**config.mk**
```make
export PLATFORM = ihp-sg13g2
export DESIGN_NAME = data_deframer_flat
export DESIGN_NICKNAME = d
export VERILOG_FILES = /design/src/rtl/uart_frame_pkg.sv /design/src/rtl/data_deframer_if.sv /design/src/rtl/data_deframer.sv /design/src/flat_wrapper.sv
export SDC_FILE = /design/constraint.sdc
export NUM_CORES = 1
export LEC_CHECK = 0
export CAP_MARGIN = 20
export CORE_MARGIN = 22
export CORE_UTILIZATION = 50
export DETAILED_ROUTE_END_ITERATION = 6
export DONT_BUFFER_PORTS = 1
export PLACE_DENSITY = 0.68
export SYNTH_ARGS = -nofsm -noshare
export SYNTH_HDL_FRONTEND = slang
export SYNTH_SLANG_ARGS = --single-unit
export TNS_END_PERCENT = 20
```
**constraint.sdc**
```tcl
create_clock -name clk -period 3.45 [get_ports clk]
set_clock_uncertainty 0.15 [all_clocks]
set_input_delay 0.345 -clock clk [delete_from_list [all_inputs] [get_ports clk]]
set_output_delay 0.345 -clock clk [all_outputs]
set_load 0.01 [all_outputs]
```
**src/rtl/uart_frame_pkg.sv**
```systemverilog
// Shared framing definitions for the UART transmit framer and receive deframer.
// Contents: start/end marker bytes and the deframer state encoding.
// Both ends import this so the on-wire markers have exactly one definition.
package uart_frame_pkg;

  localparam logic [7:0] START_BYTE = 8'hAA;
  localparam logic [7:0] END_BYTE   = 8'hBB;

  typedef enum logic [1:0] {
    HUNT     = 2'd0,
    RD_BYTES = 2'd1,
    RD_END   = 2'd2,
    OUTPUT   = 2'd3
  } deframer_state_e;

endpackage

```
**src/rtl/data_deframer_if.sv**
```systemverilog
// Bus bundle between RX FIFO, deframer and downstream word consumer.
// Ports: FIFO head byte/empty/pop, assembled word with valid/ready, error pulse.
// master = deframer side, slave = environment (FIFO owner + consumer).
interface data_deframer_if #(
  parameter int NBYTES = 4
) ();

  logic [7:0]          uart_data_i;
  logic                uart_fifo_empty_i;
  logic                uart_rd_en_o;
  logic [8*NBYTES-1:0] data_o;
  logic                valid_o;
  logic                ready_i;
  logic                frame_err_o;

  modport master (
    input  uart_data_i, uart_fifo_empty_i, ready_i,
    output uart_rd_en_o, data_o, valid_o, frame_err_o
  );

  modport slave (
    output uart_data_i, uart_fifo_empty_i, ready_i,
    input  uart_rd_en_o, data_o, valid_o, frame_err_o
  );

endinterface

```
**src/rtl/data_deframer.sv**
```systemverilog
// Purpose: pops RX FIFO bytes, hunts for 0xAA, gathers NBYTES payload LSB-first, checks 0xBB.
// Latency: valid_o rises on the edge after the end byte is popped; one frame per NBYTES+3 cycles.
// Backpressure: while a word is held for downstream the FIFO is not popped at all.
// Ports: clk, rst (sync, active-high); bus (master) carries FIFO pop side,
//        data_o/valid_o/ready_i word output and the one-cycle frame_err_o pulse.
module data_deframer
  import uart_frame_pkg::*;
#(
  parameter int NBYTES = 4
) (
  input  logic            clk,
  input  logic            rst,
  data_deframer_if.master bus
);

  localparam int W  = 8 * NBYTES;
  localparam int CW = (NBYTES > 1) ? $clog2(NBYTES) : 1;

  deframer_state_e state_q, state_d;
  logic [CW-1:0]   byte_cnt_q, byte_cnt_d;
  logic [W-1:0]    shreg_q, shreg_d;
  logic [W-1:0]    data_q, data_d;
  logic            valid_q, valid_d;
  logic            frame_err_q, frame_err_d;
  logic            accept;

  // A byte is consumed whenever we pop; nothing is popped while a word is held.
  assign accept = !rst && !bus.uart_fifo_empty_i && (state_q != OUTPUT);

  assign bus.uart_rd_en_o = accept;
  assign bus.data_o       = data_q;
  assign bus.valid_o      = valid_q;
  assign bus.frame_err_o  = frame_err_q;

  always_comb begin
    state_d     = state_q;
    byte_cnt_d  = byte_cnt_q;
    shreg_d     = shreg_q;
    data_d      = data_q;
    valid_d     = valid_q;
    frame_err_d = 1'b0;

    case (state_q)
      HUNT: begin
        if (accept && (bus.uart_data_i == START_BYTE)) begin
          state_d    = RD_BYTES;
          byte_cnt_d = '0;
        end
      end

      RD_BYTES: begin
        if (accept) begin
          // Shift in from the top so the first payload byte ends up in bits [7:0].
          shreg_d    = (shreg_q >> 8) | (W'(bus.uart_data_i) << (W - 8));
          byte_cnt_d = byte_cnt_q + 1'b1;
          if (byte_cnt_q == CW'(NBYTES - 1)) begin
            state_d = RD_END;
          end
        end
      end

      RD_END: begin
        if (accept) begin
          if (bus.uart_data_i == END_BYTE) begin
            state_d = OUTPUT;
            data_d  = shreg_q;
            valid_d = 1'b1;
          end else begin
            // The bad byte is consumed even if it is 0xAA: no resync on it.
            state_d     = HUNT;
            frame_err_d = 1'b1;
          end
        end
      end

      OUTPUT: begin
        if (valid_q && bus.ready_i) begin
          valid_d = 1'b0;
          state_d = HUNT;
        end
      end

      default: begin
        state_d = HUNT;
        valid_d = 1'b0;
      end
    endcase
  end

  always_ff @(posedge clk) begin
    if (rst) begin
      state_q     <= HUNT;
      byte_cnt_q  <= '0;
      shreg_q     <= '0;
      data_q      <= '0;
      valid_q     <= 1'b0;
      frame_err_q <= 1'b0;
    end else begin
      state_q     <= state_d;
      byte_cnt_q  <= byte_cnt_d;
      shreg_q     <= shreg_d;
      data_q      <= data_d;
      valid_q     <= valid_d;
      frame_err_q <= frame_err_d;
    end
  end

endmodule
```
**src/flat_wrapper.sv**
```systemverilog
// flat-port wrapper written by rule: the top's interface ports become plain ports
module data_deframer_flat import uart_frame_pkg::*;
#(
  parameter int NBYTES = 4
)
  (clk, rst, bus_uart_data_i, bus_uart_fifo_empty_i, bus_ready_i, bus_uart_rd_en_o, bus_data_o, bus_valid_o, bus_frame_err_o);
  data_deframer_if #(.NBYTES(NBYTES)) bus_i ();
  input  logic clk;
  input  logic rst;
  input wire logic [$bits(bus_i.uart_data_i)-1:0] bus_uart_data_i;
  input wire logic [$bits(bus_i.uart_fifo_empty_i)-1:0] bus_uart_fifo_empty_i;
  input wire logic [$bits(bus_i.ready_i)-1:0] bus_ready_i;
  output wire logic [$bits(bus_i.uart_rd_en_o)-1:0] bus_uart_rd_en_o;
  output wire logic [$bits(bus_i.data_o)-1:0] bus_data_o;
  output wire logic [$bits(bus_i.valid_o)-1:0] bus_valid_o;
  output wire logic [$bits(bus_i.frame_err_o)-1:0] bus_frame_err_o;
  assign bus_i.uart_data_i = bus_uart_data_i;
  assign bus_i.uart_fifo_empty_i = bus_uart_fifo_empty_i;
  assign bus_i.ready_i = bus_ready_i;
  assign bus_uart_rd_en_o = bus_i.uart_rd_en_o;
  assign bus_data_o = bus_i.data_o;
  assign bus_valid_o = bus_i.valid_o;
  assign bus_frame_err_o = bus_i.frame_err_o;
  data_deframer #(.NBYTES(NBYTES)) u_core (.clk(clk), .rst(rst), .bus(bus_i));
endmodule
```
==> results of run 1 <==
==> flip-flops by register name, summed over array words and instances, names as in the netlist <==
name	count
u_core.state_q	2
u_core.bus.frame_err_o	1
u_core.shreg_q	32
u_core.bus.data_o	32
u_core.byte_cnt_q	2
u_core.bus.valid_o	1
==> final cells by class <==
class / count / area [sq um]
clock buffer: 17 / 391.9
fill: 588 / 4569
clock inverter: 10 / 54.43
inverter: 3 / 16.33
multi-input combinational: 233 / 2181
tie: 70 / 508.0
sequential: 70 / 3429
timing repair buffer: 39 / 382.8
==> worst paths after layout <==
kind,startpoint,endpoint,slack (ps),cells past startpoint
worst max-delay path,u_core.state_q[0]$_SDFFE_PP0P_,u_core.bus.data_o[11]$_SDFFE_PP0P_,1820,7
worst min-delay path,bus_uart_fifo_empty_i,u_core.bus.frame_err_o$_SDFF_PP0_,50,3
worst max register to register,u_core.state_q[0]$_SDFFE_PP0P_,u_core.bus.data_o[11]$_SDFFE_PP0P_,1820,7
worst min register to register,u_core.shreg_q[0]$_SDFFE_PP0P_,u_core.bus.data_o[0]$_SDFFE_PP0P_,140,2
==> cells by family after synthesis <==
| logic type | Yosys count | share of synthesized area (%) |
|---|---|---|
| AO/OA/AOI/OAI | 76 | 14.32 |
| buffers and inverters | 27 | 6.039 |
| flip-flops | 70 | 57.36 |
| multiplexers | 1 | 0.3035 |
| other | 1 | 0.1214 |
| AND/OR/NAND/NOR | 156 | 21.85 |
==> metal layers <==
layer	track usage, %	share of wire, %
Metal2	15.67	55
Metal3	9.498	43
Metal4	0	1.5
Metal5	0	0
==> Yosys cell counts, drive strengths merged <==
library cell and number:
a21o 1, a21oi 70, a221oi 1, and2 1
buf 23, dfrbpq 70, dlygate4sd1 1, inv 3
mux2 1, nand2 131, nand2b 4, nand3 3
nor2 7, nor2b 1, nor3 2, nor4 2
o21ai 4, or2 3, or3 1, or4 1
tiehi 1
==> report_power, final <==
| part | internal [mW] | switching [mW] |
|---|---|---|
| clock | 0.358 | 0.226 |
| sequential | 1.10 | 0.0000362 |
| combinational | 0.0105 | 0.0224 |
| total | 1.47 | 0.249 |
==> critical path, stage by stage, from the launching register on <==
cell      delay, ps
dfrbpq_1        240
nor3_1          170
nand2_1         130
nand2b_1        300
buf_1           200
buf_1           170
nand2_1          90
a21oi_2          60
==> metrics, run 1 <==
post-synth top area cell=dfrbpq_1; failing checks=max-fanout violations; VDD IR max=around 12 mV; Yosys warning total=1; first-pass GRT wire length=roughly 16 mm; number of synthesized register bits=70; Critical Path RT=about 3500 ps; critical path capture point type=flip-flop; clk buf depth=2; Final Slew Violations=0; post-synth cell types=30; chip width=~150 um; final antenna-violating net count=0; hold slack=just over 50 ps; share of the yosys chip area belonging to registers=57.36%; share of the synthesized area in the top cell type=between 50% and 60%; largest net degree at the start of global routing=70; Vert. Die Dim=153.3 um; synthesized area=0.005978 sq mm; layout cell share with drive strength beyond 1=17.87%; leakage power=between 300 and 400 nW; Vias=between 2,000 and 2,500; DR WL/cell=around 23 um; Area after DPL=0.006251 sq mm; number of global-route vias before repair=around 2,500; DR WL Metal3=4.387 mm; HPWL after DPL=around 7.1 mm; PD cells=246.2 mW/mm^2; Area growth syn-to-layout=16.48%; nets@finish=roughly 450; Slew @ Worst Pin=approximately 300 ps; # setup viols final=0; top cells by area, synth=dfrbpq_1 57%, nand2_1 12%, a21oi_2 7.0%, a21oi_1 6.2%, nand2_2 5.3%; commonest non-fill, non-tap cells in the layout=102 x nand2_1, 70 x dfrbpq_1, 70 x tiehi; Fin Setup TNS=0 ps; status=finished with violations; Final Cycle Share=between 40% and 50%; design area=0.006964 sq mm; TritonCTS clock tree=built; CTS clk-pin slew, worst paths=approximately 30 ps; Mean Syn Cell Area=~18 sq um; # hold bufs at CTS=10; Final Util=between 60% and 70%; # Max-Cap Violations=0; final hold vios=0; drt drc=0; via density per instance=between 5 and 6; sum of routed wire segments on Metal2=5.635 mm; Metal4 wire len=~150 um; GPL Wtd Cong=between 0.4 and 0.5; clk root buf=buf_4; Initial Utilization=51.84%; total routed wirelength=10.18 mm; H-tree depth=4; Setup Buffers After CTS=0; post-route insts no fill=between 400 and 500; Slew HR=88.02%; # diodes=0; later-pin clock latency in the skew report=around 340 ps; worst min-delay path class=in -> reg; number of port buffers=0; router iterations before antenna repair=4; Tap Cells=0; CP Launch Type=flip-flop; die area=0.02351 sq mm; IO Count=between 40 and 50; CTS Buf Count=17; RSZ-0062 raised after global routing=no; Pwr Total=1.715 mW; final worst setup slack=around 1800 ps; placed cell count=392; # rows=28; initial antenna violation count=0; commonest non-fill, non-tap cell in the layout=nand2_1; max-fanout violation count=1; TritonCTS Sinks=70; crit path kind=reg -> reg; CTS-repair resized insts=0; Iter 0 DRT Violations=about 150; fmax=between 0.6 and 0.7 GHz; Arrival @ worst endpoint=between 1500 and 2000 ps; CORE AREA=around 0.012 sq mm; Worst Path Max Fanout=8; Min Clock Period, post-route=1629 ps; Post-Place Setup Slack=roughly 1500 ps; Syn Inst Count=between 300 and 400; Total Routing Usage GR=under 10%; Remaining Overflow, GRT=0
No activity file was read; power rests on OpenSTA's default activity.
==> inputs of run 2 (changes only) <==
- ABC_AREA: not set -> 1
- clock period: 3.45 -> 1.7 ns (I/O delays scaled with it)
==> metrics, run 2 <==
Pwr Total=3.474 mW (+100%); # diodes=0 (unchanged); number of global-route vias before repair=2,539 (+1.8%); router iterations before antenna repair=4 (unchanged); VDD IR max=6.388 mV (-46%); slowest stage cell, crit path=dlygate4sd3_1; Remaining Overflow, GRT=0 (unchanged); # setup viols final=0 (unchanged); CTS clk-pin slew, worst paths=30 ps (about the same); commonest non-fill, non-tap cells in the layout=72 x a21oi_1, 70 x dfrbpq_1, 70 x tiehi; clk root buf=buf_4; via density per instance=5.247 (-4.8%); GPL Wtd Cong=0.4937 (-1.0%); max-fanout violation count=1 (unchanged); number of port buffers=0 (unchanged); FF-to-FF setup slack=140 ps (-1680 ps); crit-path max cell delay=380 ps (+80 ps); later-pin clock latency in the skew report=330 ps (about the same); final hold vios=0 (unchanged); H-tree depth=4 (unchanged); final worst setup slack=139.9 ps (-1681 ps); critical path endpoint=u_core.bus.data_o[13]$_SDFFE_PP0P_; most common flop cell mapped by yosys=dfrbpq_1; Vert. Die Dim=150.4 um (-1.9%); Total Routing Usage GR=6.258% (+0.15 points); chip width=150.4 um (-1.9%); Min Clock Period, post-route=1560 ps (-69.35 ps); critical path, cell by cell=inv_1 > nor2_1 > nand2_2 > buf_2 > o21ai_1 > a21oi_1 > dlygate4sd3_1; Tap Cells=0 (unchanged); Mean Syn Cell Area=16.60 sq um (-8.1%); Iter 0 DRT Violations=90 (-40%); Fin Setup TNS=0 ps (unchanged); Initial Utilization=52.29% (+0.45 points); most frequent cells after synthesis=72 x a21oi_1, 70 x dfrbpq_1, 65 x o21ai_1; Crit. Startpoint=u_core.state_q[1]$_SDFFE_PP0P_; Final Cycle Share=91.77% (+45 points); # rows=27 (-3.6%); crit-path leading delay family=buffers and inverters; Slew HR=92.13% (+4.1 points); status=finished with violations; PD cells=499.1 mW/mm^2 (+100%); leakage power=274.0 nW (-15%); Syn Inst Count=341 (+3.0%); DR WL/cell=21.25 um (-7.7%); top cells by area, synth=dfrbpq_1 61%, a21oi_1 12%, o21ai_1 10%, nand2_1 6.2%, inv_1 3.8%; RSZ-0062 raised after global routing=no; share of the yosys chip area belonging to registers=60.58% (+3.2 points); commonest non-fill, non-tap cell in the layout=a21oi_1; CP Depth=7 (unchanged); worst path bufs/invs=3 (+1); final antenna-violating net count=0 (unchanged); CP Launch Type=flip-flop; drt drc=0 (unchanged); IO Count=47 (unchanged); post-synth cell types=17 (-43%); hold slack=18.88 ps (-31.50 ps); Arrival @ worst endpoint=1620 ps (-70 ps); CORE AREA=0.01083 sq mm (-6.1%); synthesized area=0.005661 sq mm (-5.3%); HPWL after DPL=7.212 mm (+1.0%); # Max-Cap Violations=0 (unchanged); Slew @ Worst Pin=197.4 ps (-103.0 ps); Area growth syn-to-layout=22.95%; share of the synthesized area in the top cell type=60.58% (+3.2 points); CTS Buf Count=17 (unchanged); post-synth top area cell=dfrbpq_1; fmax=0.6410 GHz (+4.4%); Post-Place Setup Slack=263.8 ps (-1265 ps); largest net degree at the start of global routing=31 (-56%); failing checks=max-fanout violations; number of synthesized register bits=70 (unchanged); worst min-delay path class=in -> reg; Final Slew Violations=0 (unchanged); TritonCTS clock tree=built; most numerous cell in the Yosys netlist=a21oi_1; nets@finish=474 (+6.3%); FF-to-FF path depth=7 (unchanged); clk buf depth=2 (unchanged); layout cell share with drive strength beyond 1=5.745% (-12 points); TritonCTS Sinks=70 (unchanged); Yosys warning total=1 (unchanged); total routed wirelength=9.986 mm (-1.9%); first-pass GRT wire length=15.48 mm (-2.9%); critical path capture point type=flip-flop; hold wc startpoint=rst; die area=0.02262 sq mm (-3.8%); Reg2Reg Launch Point=u_core.state_q[1]$_SDFFE_PP0P_; Vias=2,466 (+1.2%); Worst R2R End=u_core.bus.data_o[13]$_SDFFE_PP0P_; Critical Path RT=1760 ps (-1750 ps); crit path kind=reg -> reg; initial antenna violation count=0 (unchanged); Worst Path Max Fanout=8 (unchanged)
## run 2: cell count changes in the layout (fill, tap and decap cells not counted), sizes merged, moves of 6 or more
| cell | previous run | this run |
|---|---|---|
| buf | 45 | 57 |
| dlygate4sd3 | 11 | 17 |
| inv | 13 | 51 |
| nand2 | 131 | 50 |
| o21ai | 4 | 65 |
## run 2: per-layer routing
| layer | global-route usage, % | wire (um) | vias up |
|---|---|---|---|
| Metal1 | - | - | 1365 |
| Metal3 | 9.889 | 4178 | 27 |
| Metal4 | 0 | 93 | 0 |
| Metal5 | 0 | 0 | - |
| Metal2 | 15.86 | 5714 | 1074 |
## run 2: cell families after synthesis
kind of cell / Yosys count / synth area share, %
buffers and inverters: 65 / 8.045
AOI/OAI and AO/OA: 137 / 21.96
DFF: 70 / 60.58
and+or+nand+nor: 68 / 9.295
other: 1 / 0.1282
## run 2: how the worst min path moves through the flow
stage               slack (ps)  cells past startpoint                                  to
floorplan                  120                      2   u_core.byte_cnt_q[1]$_SDFFE_PP0P_
global placement            90                      1  u_core.bus.data_o[20]$_SDFFE_PP0P_
detailed placement          90                      1  u_core.bus.data_o[22]$_SDFFE_PP0P_
CTS                         10                      4     u_core.shreg_q[28]$_SDFFE_PP0P_
global route                20                      4     u_core.shreg_q[28]$_SDFFE_PP0P_
finish                      20                      4     u_core.shreg_q[28]$_SDFFE_PP0P_
## run 2: power by group
part	internal, mW	total [mW]	switching (mW)
logic	0.0236	0.0695	0.0458
clock network	0.726	1.18	0.451
registers	2.23	2.23	0.000245
total	2.98	3.47	0.497
## run 2: timing repair
action,4_1_cts,5_1_grt
gates resized for setup,0,1
hold buffers,17,0
endpoints found under the hold margin,46,0
setup endpoints to repair,0,4
setup buffers,0,2
## run 2: area by class of cell
class / instances / area [sq um]
clock buffer: 17 / 391.9
clock inverter: 10 / 54.43
fill: 567 / 3866
inverter: 41 / 225.0
multi-input combinational: 205 / 1769
sequential: 70 / 3429
tie: 70 / 508.0
timing repair buffer: 57 / 582.4
## run 2: metrics by stage
step                util, %  area (sq um)  std cells
floorplan                 -          6162        410
global placement      57.11          6183        419
detailed placement    57.11          6183        419
CTS                   63.80          6907        463
global route          64.29          6960        470
finish                64.29          6960        470
## run 2: worst reg2reg max path: stages, from the launching register on
cell,delay [ps]
dfrbpq_1,230
inv_1,70
nor2_1,150
nand2_2,90
buf_2,150
o21ai_1,120
a21oi_1,80
dlygate4sd3_1,380
==> inputs of run 3 (changes only) <==
- ABC_AREA: 1 -> 0
==> metrics, run 3 (synthesis results as in run 1) <==
status=finished with violations; failing checks=max-fanout violations; DR WL Metal3=4.303 mm (+3.0%); slowest stage cell, crit path=dlygate4sd3_1; Area growth syn-to-layout=23.16%; CORE AREA=0.01153 sq mm (+6.5%); commonest non-fill, non-tap cell in the layout=nand2_1; Reg2Reg Launch Point=u_core.state_q[1]$_SDFFE_PP0P_; fmax=0.6191 GHz (-3.4%); crit-path max cell delay=370 ps (about the same); clk root buf=buf_4; Final Slew Violations=0 (unchanged); Min Clock Period, post-route=1615 ps (+55.24 ps); TritonCTS clock tree=built; Final Util=63.85% (-0.44 points); DR WL/cell=22.58 um (+6.3%); worst min-delay path class=in -> reg; final hold vios=0 (unchanged); Critical Path RT=1770 ps (about the same); # Max-Cap Violations=0 (unchanged); TritonCTS Sinks=70 (unchanged); FF-to-FF setup slack=80 ps (-60 ps); worst hold endpoint=u_core.state_q[0]$_SDFFE_PP0P_; top sig layer=Metal5; leakage power=304.8 nW (+11%); CTS Buf Count=17 (unchanged); number of global-route vias before repair=2,474 (-2.6%); commonest non-fill, non-tap cells in the layout=102 x nand2_1, 70 x tiehi, 69 x dfrbpq_1; # rows=28 (+3.7%); H-tree depth=4 (unchanged); Remaining Overflow, GRT=0 (unchanged); chip width=153.3 um (+2.0%); hold wc startpoint=bus_uart_data_i[3]; Worst R2R End=u_core.state_q[1]$_SDFFE_PP0P_; later-pin clock latency in the skew report=330 ps (about the same); Arrival @ worst endpoint=1680 ps (+60 ps); Initial Utilization=51.84% (-0.45 points); post-route insts no fill=457 (-2.8%); Vias=2,408 (-2.4%); via density per instance=5.269 (+0.43%); FF-to-FF path depth=6 (-1); Iter 0 DRT Violations=143 (+59%); crit path kind=reg -> reg; Total Routing Usage GR=6.144% (-0.11 points); Slew @ Worst Pin=313.4 ps (+116.0 ps); largest net degree at the start of global routing=73 (+140%); router iterations before antenna repair=4 (unchanged); total routed wirelength=10.32 mm (+3.3%); drt drc=0 (unchanged); # setup viols final=0 (unchanged); CTS clk-pin slew, worst paths=30 ps (about the same); Multi-input gate area=0.002194 sq mm (+24%); # diodes=0 (unchanged); critical path, cell by cell=nand2b_2 > nor2_2 > a221oi_1 > a21o_1 > a21oi_1 > dlygate4sd3_1; Slew HR=87.50% (-4.6 points); initial antenna violation count=0 (unchanged); number of port buffers=0 (unchanged); IO Count=47 (unchanged); HPWL after DPL=7.357 mm (+2.0%); VDD IR max=4.403 mV (-31%); final antenna-violating net count=0 (unchanged); Final Cycle Share=95.02% (+3.2 points); Worst Path Max Fanout=7 (-1); clk buf depth=2 (unchanged); PD cells=469.9 mW/mm^2 (-5.9%); GPL Wtd Cong=0.5011 (+1.5%); Seq. cell area=0.003431 sq mm (about the same); Filler cells=582 (+2.6%); hold depth=5 (+1); layout cell share with drive strength beyond 1=19.47% (+14 points); Pwr Total=3.460 mW (-0.42%); sum of routed wire segments on Metal2=5.883 mm (+3.0%); placed cell count=397 (-5.3%); max-fanout violation count=2 (+1); first-pass GRT wire length=16.06 mm (+3.8%); nets@finish=461 (-2.7%); CP Launch Type=flip-flop; Vert. Die Dim=153.3 um (+2.0%); Tap Cells=0 (unchanged); critical path capture point type=flip-flop; die area=0.02351 sq mm (+3.9%); Fin Setup TNS=0 ps (unchanged); Metal4 wire len=113 um (+22%)
==> run 3: what timing repair did <==
item                       in CTS  in global routing
setup buffers                   0                  0
hold endpoints to repair       70                 50
setup endpoints to repair       0                 12
resized for setup               0                  5
hold buffers                   24                  9
==> run 3: worst max-delay path by stage <==
stage / start / to / slack [ps] / cells after the start
2_1_floorplan: bus_uart_data_i[2] / u_core.bus.data_o[10]$_SDFFE_PP0P_ / 480 / 7
3_3_place_gp: bus_uart_data_i[2] / u_core.bus.data_o[23]$_SDFFE_PP0P_ / 240 / 6
3_5_place_dp: bus_uart_data_i[2] / u_core.bus.data_o[24]$_SDFFE_PP0P_ / 170 / 6
4_1_cts: u_core.state_q[0]$_SDFFE_PP0P_ / u_core.bus.data_o[15]$_SDFFE_PP0P_ / 9 / 8
5_1_grt: u_core.state_q[1]$_SDFFE_PP0P_ / u_core.state_q[1]$_SDFFE_PP0P_ / -20 / 6
6_report: u_core.state_q[1]$_SDFFE_PP0P_ / u_core.state_q[1]$_SDFFE_PP0P_ / 80 / 6
==> run 3: final cells by class <==
class | count | share of cell area, %
clock buffer | 17 | 5.323
clock inverter | 10 | 0.7393
inverter | 3 | 0.2218
multi-input combinational | 233 | 29.79
sequential | 70 | 46.60
tie | 70 | 6.900
timing repair buffer | 54 | 10.42
==> run 3: through the flow <==
step | hold slack [ps] | setup slack [ps] | instance area (sq um)
2_1_floorplan | 125.0 | 475.9 | 6479
5_1_grt | 47.68 | -18.97 | 7363
3_5_place_dp | 108.8 | 172.1 | 6327
3_3_place_gp | 111.4 | 239.4 | 6327
4_1_cts | -234.1 | 8.807 | 7165
6_report | 47.02 | 84.68 | 7363
==> run 3: routing by layer <==
metal | vias to the layer above | track usage (%)
Metal3 | 28 | 9.350
Metal2 | 1063 | 16.02
Metal4 | 5 | 0
Metal1 | 1312 | -
Metal5 | - | 0
==> run 3: critical path, delay by kind of cell, from the launching register on <==
family	cells	cell delay, ps
AOI/OAI and AO/OA	3	370
buffers and inverters	1	370
DFF	1	230
and+or+nand+nor	2	370
==> run 3: power by group <==
group          total (mW)  switching, mW  internal, mW
clock network        1.17          0.447         0.726
logic              0.0588         0.0381        0.0206
registers            2.23      0.0000826          2.23
total                3.46          0.486          2.97
